<file path="config.mk">
export PLATFORM = ihp-sg13g2
export DESIGN_NAME = plic_gateway_arb
export DESIGN_NICKNAME = d
export VERILOG_FILES = /design/src/rtl/plic_gateway_arb.sv
export SDC_FILE = /design/constraint.sdc
export NUM_CORES = 1
export LEC_CHECK = 0
export BUFFER_PORTS_ARGS = -buffer_cell sg13g2_buf_1
export CAP_MARGIN = 20
export CORE_UTILIZATION = 50
export CTS_CLUSTER_DIAMETER = 30
export DETAILED_ROUTE_END_ITERATION = 7
export PLACE_DENSITY = 0.73
export SYNTH_ARGS = -nofsm -noshare
export SYNTH_HDL_FRONTEND = slang
export SYNTH_SLANG_ARGS = --single-unit
</file>
<file path="constraint.sdc">
create_clock -name clk_i -period 12.3 [get_ports clk_i]
set_input_delay 1.845 -clock clk_i [delete_from_list [all_inputs] [get_ports clk_i]]
set_output_delay 1.845 -clock clk_i [all_outputs]
set_load 0.01 [all_outputs]
</file>
<file path="src/rtl/plic_gateway_arb.sv">
// PLIC interrupt core: per-source level gateways feeding a registered
// priority arbiter that drives the hart's external interrupt and claim id.
module plic_gateway_arb #(
    parameter int IRQ_NUM  = 21,
    parameter int IRQ_WID  = 5,
    parameter int PRIO_WID = 4
) (
    input  logic                         clk_i,
    input  logic                         rst_n_i,
    input  logic [IRQ_NUM-1:0]           irq_src_i,
    input  logic [IRQ_NUM*PRIO_WID-1:0]  prio_i,
    input  logic [IRQ_NUM-1:0]           ie_i,
    input  logic [PRIO_WID-1:0]          thold_i,
    input  logic                         claim_i,
    input  logic                         complete_i,
    input  logic [IRQ_WID-1:0]           complete_id_i,
    output logic [IRQ_NUM-1:0]           ip_o,
    output logic [IRQ_WID-1:0]           claim_id_o,
    output logic                         ext_irq_o
);

    typedef enum logic [1:0] {
        GW_IDLE = 2'd0,
        GW_PEND = 2'd1,
        GW_INFL = 2'd2
    } gw_state_t;

    gw_state_t gw_q [IRQ_NUM];
    gw_state_t gw_d [IRQ_NUM];

    logic [IRQ_WID-1:0]  win_id;
    logic [PRIO_WID-1:0] win_prio;

    logic [IRQ_WID-1:0]  win_id_p1;
    logic [PRIO_WID-1:0] win_prio_p1;
    logic [PRIO_WID-1:0] thold_p1;
    logic                vld_p1;

    logic claim_fire;

    // Source 0 is reserved and its priority slot is never arbitrated.
    logic unused_bits;
    assign unused_bits = ^{irq_src_i[0], ie_i[0], prio_i[PRIO_WID-1:0]};

    // A read only claims when an interrupt is actually being presented.
    assign claim_fire = claim_i & vld_p1;

    always_comb begin
        for (int i = 0; i < IRQ_NUM; i++) begin
            gw_d[i] = gw_q[i];
        end
        for (int i = 1; i < IRQ_NUM; i++) begin
            case (gw_q[i])
                GW_IDLE: begin
                    if (irq_src_i[i]) gw_d[i] = GW_PEND;
                end
                GW_PEND: begin
                    if (claim_fire && (win_id_p1 == IRQ_WID'(i))) gw_d[i] = GW_INFL;
                end
                GW_INFL: begin
                    // Out-of-range and zero ids match no gateway and fall through.
                    if (complete_i && (complete_id_i == IRQ_WID'(i))) gw_d[i] = GW_IDLE;
                end
                default: gw_d[i] = GW_IDLE;
            endcase
        end
        gw_d[0] = GW_IDLE;
    end

    always_ff @(posedge clk_i or negedge rst_n_i) begin
        if (!rst_n_i) begin
            for (int i = 0; i < IRQ_NUM; i++) begin
                gw_q[i] <= GW_IDLE;
            end
        end else begin
            for (int i = 0; i < IRQ_NUM; i++) begin
                gw_q[i] <= gw_d[i];
            end
        end
    end

    always_comb begin
        ip_o = '0;
        for (int i = 1; i < IRQ_NUM; i++) begin
            ip_o[i] = (gw_q[i] == GW_PEND);
        end
    end

    // Strict greater-than keeps the lowest id on a priority tie; a zero
    // priority can never beat the initial zero and so never wins.
    always_comb begin
        win_id   = '0;
        win_prio = '0;
        for (int i = 1; i < IRQ_NUM; i++) begin
            if (ip_o[i] && ie_i[i] && (prio_i[i*PRIO_WID +: PRIO_WID] > win_prio)) begin
                win_prio = prio_i[i*PRIO_WID +: PRIO_WID];
                win_id   = IRQ_WID'(i);
            end
        end
    end

    // ---- stage p1: registered winner, threshold and presentation ----
    always_ff @(posedge clk_i or negedge rst_n_i) begin
        if (!rst_n_i) begin
            win_id_p1   <= '0;
            win_prio_p1 <= '0;
            thold_p1    <= '0;
            vld_p1      <= 1'b0;
        end else begin
            thold_p1 <= thold_i;
            if (claim_fire) begin
                // One-cycle bubble so the just-claimed id cannot be offered again.
                win_id_p1   <= '0;
                win_prio_p1 <= '0;
                vld_p1      <= 1'b0;
            end else begin
                win_id_p1   <= win_id;
                win_prio_p1 <= win_prio;
                vld_p1      <= (win_prio > thold_i);
            end
        end
    end

    assign ext_irq_o  = vld_p1;
    assign claim_id_o = vld_p1 ? win_id_p1 : '0;

endmodule

</file>
==> results.json, run 1 <==
{
  "status": "finished clean",
  "vias": 7572,
  "path_clk_slew_ns": 0.03,
  "syn_to_final_growth_pct": 7.70,
  "syn_area_per_cell_sq_um": 11.0,
  "fin_nets": 1346,
  "internal-power_uw": 603,
  "rsz0062_at_grt": "false",
  "synth_compound_area_frac": 0.289,
  "drtIter0Drc": 388,
  "crit_path_end": "ext_irq_o",
  "postCtsHoldBufs": 0,
  "grt_first_pass_wirelength_mm": 44.8,
  "num_io_pins": 166,
  "hold_depth": 1,
  "tap_cells": 0,
  "cts_made_buffers": 9,
  "first_pass_iters": 4,
  "crit_path_frequent_cell": "o21ai_1",
  "grt_use_total": 0.102,
  "synthMuxAreaShare": 0.0539,
  "finalPower_mw": 1.06,
  "hpwlAfterDp_mm": 23.8,
  "die_area_sq_um": 35900,
  "worstReg2RegStart": "gw_q[36]",
  "hold_viol": 0,
  "synth_comb_area_leader": "simple AND/OR/NAND/NOR gates",
  "critPathLaunch": "prio_i[10]",
  "ir_worst_vdd_uv": 928,
  "layout_common_cells": "188 x buf_1, 148 x o21ai_1, 107 x nor2_1, 95 x nand2_1, 93 x a21oi_1",
  "fin_util": 0.551,
  "antenna_found_initial": 0,
  "worstPathArrival_ns": 11.47,
  "synthFlopType": "dfrbpq_1",
  "synthSimpleGateAreaFrac": 0.369,
  "critPathKind": "primary input to register",
  "drv_fanout": 0,
  "diodes": 0,
  "postRouteWirelength_mm": 28.1,
  "leakage_nw": 685,
  "avgRoutedWirePerCell_microns": 23.3,
  "grt_start_max_net_pins": 9,
  "cts.repair.resized": 0,
  "die_w_microns": 189,
  "r2r_end": "ext_irq_o",
  "finalSetupViolations": 0,
  "clock_latency_ns": 0.17,
  "worst_pin_slew_ns": 0.556,
  "cts_max_level": 3,
  "yosys-top-cells-area": "dfrbpq_1 19%, o21ai_1 11%, a21oi_1 7.1%, nor2_1 6.5%, nand2_1 5.8%",
  "max_cap_viol_count": 0,
  "drt-vias-per-instance": 6.27,
  "r2r_slack_ns": 2.37,
  "hold_class": "register to register",
  "holdWs_ns": 0.260,
  "setup_tns_ns": 0,
  "fill_cells": 1481,
  "netlist_area_sq_um": 11900,
  "final-max-slew-violation-count": 0,
  "pwr-share-comb": 0.673,
  "end_kind": "register",
  "relSlewSlack": 0.778,
  "die_h_microns": 189,
  "synth_top_area_frac": 0.189,
  "postCtsSetupRepairBufs": 0,
  "drc": 0,
  "p_sw_uw": 456,
  "yosysSeqAreaShare": 0.189,
  "cts_tree": "done",
  "yosys_warnings": 1,
  "row_count": 40,
  "layout_commonest_cell": "buf_1",
  "netSwitchingFraction": 0.430,
  "cp_max_fo": 8,
  "ant_nets": 0,
  "grt_pass1_vias": 7619,
  "syn-instance-count": 1081,
  "crit_slowest_cell": "a221oi_1",
  "fin_skew_ns": 0.00225,
  "port_buffers": 158,
  "synth-xor-area-share": 0,
  "power_density_nw_per_um2": 82.5,
  "cts_buffer_depth": 2,
  "start_util": 0.512,
  "core_area_sq_um": 23300,
  "root_buffer": "buf_8",
  "clock_power_share": 0.086,
  "seqPwrFrac": 0.241,
  "max_freq_mhz": 87.5,
  "cp-start-kind": "primary input",
  "gr-total-overflow": 0,
  "cp.required_ns": 12.35,
  "synth_nets": 1220,
  "layout_min_cycle_time_ns": 11.43,
  "yosysTopAreaCell": "dfrbpq_1",
  "drive_above_1_share": 0.0265,
  "max_stage_delay_ns": 0.29,
  "synth_cell_type_count": 35,
  "timing.final.crit_share": 0.929,
  "ys_seq_elements": 46,
  "cts_num_sinks": 46,
  "rr_worst_depth": 62,
  "gp_congestion": 0.569
}
kinds of logic (layout without fill, tap and decap cells):
group                  Yosys count  in the layout
and+or+nand+nor                502            502
AOI/OAI and AO/OA              338            338
buffers and inverters          159            285
DFF                             46             46
muxes                           35             35
other                            1              1
power by group through the flow:
stage | logic, mW | registers [mW] | clock network (mW)
6_report | 0.713 | 0.255 | 0.0910
3_5_place_dp | 0.692 | 0.257 | 0
3_3_place_gp | 0.684 | 0.256 | 0
4_1_cts | 0.697 | 0.255 | 0.0920
5_1_grt | 0.793 | 0.259 | 0.0976
2_1_floorplan | 0.583 | 0.248 | 0
sequential cells by signal, indices dropped and copies added, names as in the netlist:
signal / count
ext_irq_o: 1
gw_q: 40
win_id_p1: 5
cell usage after synthesis (32+ instances only):
cell,n
buf_1,58
a21o_1,37
nand3_1,59
nand2_1,95
a221oi_1,32
nor2b_1,53
and2_1,57
a21oi_1,93
inv_1,79
o21ai_1,148
nor2_1,107
dfrbpq_1,46
routing by layer:
layer,vias up,routed length [microns],share of wire,track usage
Metal1,4026,-,-,-
Metal2,3411,14300,0.51,0.244
Metal3,135,13200,0.47,0.171
Metal4,0,589,0.021,0
Metal5,-,0,0,0
stage by stage:
step	std cells	worst slack, ns	area [sq um]
2_1_floorplan	1081	2.14	11900
3_3_place_gp	1180	0.480	12500
3_5_place_dp	1180	0.311	12500
4_1_cts	1191	0.467	12700
5_1_grt	1207	0.0108	12800
6_report	1207	0.874	12800
worst min-delay path by stage:
stage          startpoint        to  slack (ns)
3_3_place_gp     gw_q[33]  gw_q[32]        0.25
4_1_cts          gw_q[33]  gw_q[32]        0.26
2_1_floorplan     gw_q[1]   gw_q[0]        0.24
5_1_grt          gw_q[27]  gw_q[26]        0.28
3_5_place_dp     gw_q[33]  gw_q[32]        0.25
6_report         gw_q[33]  gw_q[32]        0.26
critical path, delay by kind of cell:
| kind | cells | cell delay, ns |
|---|---|---|
| and+or+nand+nor | 12 | 1.58 |
| AOI/OAI and AO/OA | 33 | 4.86 |
| buffers and inverters | 8 | 1.21 |
| muxes | 10 | 1.94 |
final cells by class:
type                            instances  area (sq um)  area share
Tie cell                                1          7.26    0.000565
Clock buffer                            9           212      0.0165
Sequential cell                        46          2250       0.175
Timing Repair Buffer                  195          1430       0.112
Multi-Input combinational cell        875          8500       0.661
Clock inverter                          2          10.9    0.000848
Inverter                               79           430      0.0335
No activity file was read; power rests on OpenSTA's default activity.
==> run 2: changes to the inputs <==
- CORE_ASPECT_RATIO: default -> 1.75
- PLACE_DENSITY: 0.73 -> default
- PLACE_DENSITY_LB_ADDON: default -> 0.12
- REMOVE_ABC_BUFFERS: default -> 1
==> run 2 against run 1 <==
  * Clock power grew 0.5%
  * Fmax shrank 0.86%
  * Worst setup slack lost 0.099 ns
  * Highest routed layer is now Metal5
==> results.json, run 2 (synthesis gave the netlist of run 1 again) <==
{
  "status": "finished clean",
  "cts_buffer_depth": 2,
  "cts_made_buffers": 9,
  "postRouteWirelength_mm": 30.0,
  "cts_max_level": 3,
  "worstPathArrival_ns": 11.57,
  "final-max-slew-violation-count": 0,
  "worstReg2RegStart": "gw_q[36]",
  "clock_power_share": 0.086,
  "finalSetupViolations": 0,
  "drive_above_1_share": 0.0240,
  "largest_reg_flops": 40,
  "internal-power_uw": 602,
  "crit_path_frequent_cell": "o21ai_1",
  "r2r_slack_ns": 2.28,
  "ant_nets": 0,
  "max_stage_delay_ns": 0.30,
  "drc": 0,
  "cp_max_fo": 8,
  "pwr-share-comb": 0.676,
  "hold_viol": 0,
  "cp-start-kind": "primary input",
  "ir_worst_vdd_uv": 3220,
  "cp.required_ns": 12.35,
  "core_area_sq_um": 23300,
  "root_buffer": "buf_8",
  "clock_latency_ns": 0.17,
  "timing.final.crit_share": 0.937,
  "syn_to_final_growth_pct": 7.59,
  "die_w_microns": 152,
  "vias": 7856,
  "max_cap_viol_count": 0,
  "crit_path_end": "ext_irq_o",
  "fin_skew_ns": 0.00348,
  "cts_tree": "done",
  "netSwitchingFraction": 0.436,
  "num_io_pins": 166,
  "seqPwrFrac": 0.239,
  "gp_congestion": 0.575,
  "start_util": 0.512,
  "stdcell_count": 1206,
  "fin_nets": 1345,
  "first_pass_iters": 5,
  "gr-total-overflow": 0,
  "max_freq_mhz": 86.8,
  "largest_register": "gw_q",
  "hold_class": "register to register",
  "leakage_nw": 676,
  "layout_min_cycle_time_ns": 11.53,
  "die_area_sq_um": 36300,
  "layout_commonest_cell": "buf_1",
  "antenna_found_initial": 0,
  "path_clk_slew_ns": 0.03,
  "port_buffers": 158,
  "p_sw_uw": 466,
  "layout_common_cells": "190 x buf_1, 148 x o21ai_1, 107 x nor2_1, 95 x nand2_1, 93 x a21oi_1",
  "crit_slowest_cell": "a221oi_1",
  "row_count": 53,
  "rr_worst_depth": 61,
  "hpwlAfterDp_mm": 25.6,
  "die_h_microns": 239,
  "end_kind": "register",
  "grt_first_pass_wirelength_mm": 46.7,
  "power_density_nw_per_um2": 83.2,
  "drv_fanout": 0,
  "postCtsHoldBufs": 0,
  "drtIter0Drc": 600,
  "setup_tns_ns": 0,
  "grt_pass1_vias": 7323,
  "relSlewSlack": 0.761,
  "rsz0062_at_grt": "false",
  "critPathKind": "primary input to register",
  "drt-vias-per-instance": 6.51,
  "dp.cells": 1183,
  "tap_cells": 0,
  "grt_start_max_net_pins": 9,
  "fin_util": 0.551,
  "avgRoutedWirePerCell_microns": 24.9,
  "cts_num_sinks": 46,
  "r2r_end": "ext_irq_o",
  "grt_use_total": 0.109,
  "worst_pin_slew_ns": 0.599,
  "diodes": 0,
  "critPathLaunch": "prio_i[10]"
}
[run 2: metal layers]
metal   routed length (microns)  up-vias  share of wire  track usage
Metal5                       17        -        0.00057            0
Metal4                     1470        3          0.049      0.00275
Metal3                    12300      251           0.41        0.152
Metal2                    16200     3564           0.54        0.300
Metal1                        -     4038              -            -
[run 2: how the worst min path moves through the flow]
| stage | start | end | slack, ns | cells after the start |
|---|---|---|---|---|
| 6_report | gw_q[33] | gw_q[32] | 0.26 | 1 |
| 5_1_grt | gw_q[33] | gw_q[32] | 0.28 | 1 |
| 4_1_cts | gw_q[33] | gw_q[32] | 0.26 | 1 |
| 3_5_place_dp | gw_q[33] | gw_q[32] | 0.26 | 1 |
| 3_3_place_gp | gw_q[1] | gw_q[0] | 0.26 | 1 |
| 2_1_floorplan | gw_q[1] | gw_q[0] | 0.24 | 1 |
[run 2: critical path: cells and delay by family]
kind / cells / cell delay [ns]
mux: 9 / 1.74
buf+inv: 7 / 1.08
compound gates: 30 / 4.57
simple gates: 16 / 2.30
[run 2: area by class of cell]
| cell class | instances | area [sq um] |
|---|---|---|
| Clock buffer | 9 | 212 |
| Clock inverter | 2 | 10.9 |
| Tie cell | 1 | 7.26 |
| Timing Repair Buffer | 194 | 1420 |
| Fill cell | 1537 | 10400 |
| Sequential cell | 46 | 2250 |
| Inverter | 79 | 430 |
| Multi-Input combinational cell | 875 | 8500 |
[run 2: what timing repair did]
action,in CTS,in global routing
setup endpoints to repair,0,6
setup buffers,0,12
gates resized for setup,0,0
[run 2: through the flow]
stage	hold slack [ns]	setup WS, ns	area, sq um	power [mW]
CTS	0.263	0.428	12700	1.06
floorplan	0.238	1.38	11200	0.785
finish	0.261	0.775	12800	1.07
detailed placement	0.256	0.286	12500	0.964
global placement	0.255	0.353	12500	0.960
global route	0.280	0.0519	12800	1.16
[run 2: power by group through the flow]
stage	registers, mW	logic, mW	clock network [mW]
floorplan	0.254	0.531	0
global placement	0.256	0.704	0
detailed placement	0.256	0.708	0
CTS	0.255	0.713	0.0923
global route	0.258	0.803	0.0985
finish	0.255	0.722	0.0915
==> run 3: changes to the inputs <==
- RECOVER_POWER: default -> 100
==> run 3 against run 2 <==
  * Count of clock-buffer cells in the layout is the same
  * Die area is the same
  * Power shrank 0.11%
  * Hold slack is the same
  * Final area is essentially flat
  * Cell count is the same
  * Fmax is essentially flat
  * Critical endpoint unchanged
==> results.json, run 3 (synthesis gave the netlist of run 1 again) <==
{
  "worst_pin_slew_ns": 0.599,
  "first_pass_iters": 5,
  "max_freq_mhz": 86.7,
  "hpwlAfterDp_mm": 25.6,
  "vias": 7856,
  "setup_tns_ns": 0,
  "cp.required_ns": 12.35,
  "drtIter0Drc": 600,
  "drive_above_1_share": 0.0224,
  "drv_fanout": 0,
  "max_cap_viol_count": 0,
  "core_area_sq_um": 23300,
  "setup_ws_ns": 0.771,
  "gr-total-overflow": 0,
  "hold_class": "register to register",
  "die_w_microns": 152,
  "post-place-ws_ns": 0.286,
  "avgRoutedWirePerCell_microns": 24.9,
  "timing.final.crit_share": 0.937,
  "drt-vias-per-instance": 6.51,
  "tap_cells": 0,
  "r2r_slack_ns": 2.17,
  "postRouteWirelength_mm": 30.0,
  "rsz0062_at_grt": "false",
  "hold_viol": 0,
  "cp_max_fo": 8,
  "cts_tree": "done",
  "fin_skew_ns": 0.00348,
  "largest_register": "gw_q",
  "cts_buffer_depth": 2,
  "clock_latency_ns": 0.17,
  "end_kind": "register",
  "worst_hold_startpoint": "gw_q[33]",
  "largest_reg_flops": 40,
  "area.sequential_sq_um": 2250,
  "cp-start-kind": "primary input",
  "relSlewSlack": 0.761,
  "fin_nets": 1345,
  "layout_min_cycle_time_ns": 11.53,
  "antenna_found_initial": 0,
  "num_io_pins": 166,
  "gp_congestion": 0.575,
  "path_clk_slew_ns": 0.03,
  "r2r_end": "ext_irq_o",
  "postCtsHoldBufs": 0,
  "grt_start_max_net_pins": 9,
  "ant_nets": 0,
  "syn_to_final_growth_pct": 7.55,
  "holdWs_ns": 0.261,
  "min_to": "gw_q[32]",
  "post-route-cell-area_sq_um": 12800,
  "grt_use_total": 0.109,
  "row_count": 53,
  "ir_worst_vdd_uv": 3220,
  "grt_pass1_vias": 7323,
  "hold_depth": 1,
  "critPathKind": "primary input to register",
  "fill_cells": 1539,
  "max_stage_delay_ns": 0.30,
  "root_buffer": "buf_8",
  "fin_util": 0.551,
  "place_area_sq_um": 12500,
  "die_h_microns": 239,
  "layout_commonest_cell": "buf_1",
  "stdcell_count": 1206,
  "cts_made_buffers": 9,
  "dp.cells": 1183,
  "diodes": 0,
  "finalSetupViolations": 0,
  "cts_max_level": 3,
  "port_buffers": 158,
  "drc": 0,
  "cts_num_sinks": 46,
  "die_area_sq_um": 36300,
  "layout_common_cells": "190 x buf_1, 148 x o21ai_1, 107 x nor2_1, 95 x nand2_1, 93 x a21oi_1",
  "final-max-slew-violation-count": 0,
  "power_density_nw_per_um2": 83.2,
  "leakage_nw": 676,
  "start_util": 0.512,
  "grt_first_pass_wirelength_mm": 46.7,
  "crit_path_frequent_cell": "o21ai_1",
  "crit_slowest_cell": "a221oi_1",
  "multi_input_area_sq_um": 8490,
  "status": "finished clean",
  "finalPower_mw": 1.07,
  "worstPathArrival_ns": 11.58,
  "rr_worst_depth": 61,
  "worstReg2RegStart": "gw_q[36]"
}
## run 3: cell types whose count changed in the layout (fill, tap and decap cells not counted)
cell	change
mux2_1	+1
mux2_2	-1
nor2b_1	+1
nor2b_2	-1
## run 3: where the power goes
part           switching, mW  total [mW]  internal, mW
clock network         0.0367      0.0915        0.0542
registers             0.0190       0.255         0.236
logic                  0.410       0.721         0.310
## run 3: worst max-delay path by stage
stage / slack (ns) / from / end / depth (start not counted)
final: 0.77 / prio_i[10] / ext_irq_o / 62
after global routing: 0.04 / prio_i[10] / ext_irq_o / 60
after CTS: 0.43 / ie_i[1] / ext_irq_o / 58
after detailed placement: 0.29 / ie_i[1] / ext_irq_o / 58
after global placement: 0.35 / ie_i[1] / ext_irq_o / 58
after floorplan: 1.38 / ie_i[1] / ext_irq_o / 54
## run 3: routing by layer
layer / GRT usage / wire (microns) / share of wire / up-vias
Metal5: 0 / 17 / 0.00057 / -
Metal4: 0.00275 / 1480 / 0.049 / 3
Metal3: 0.152 / 12300 / 0.41 / 251
Metal2: 0.300 / 16200 / 0.54 / 3564
Metal1: - / - / - / 4038
## run 3: timing repair
action | in CTS | in global routing
resized for setup | 0 | 0
endpoints found under the setup margin | 0 | 6
setup buffers | 0 | 12
## run 3: critical path: cells and delay by family
family                 cells  cell delay, ns
buffers and inverters      7            1.08
muxes                      9            1.74
and+or+nand+nor           16            2.30
AOI/OAI and AO/OA         30            4.58
## run 3: final cells by class
type                            instances  share of cell area
Inverter                               79              0.0335
Timing Repair Buffer                  194               0.111
Sequential cell                        46               0.176
Multi-Input combinational cell        875               0.662
Clock inverter                          2            0.000849
Tie cell                                1            0.000566
Clock buffer                            9              0.0166
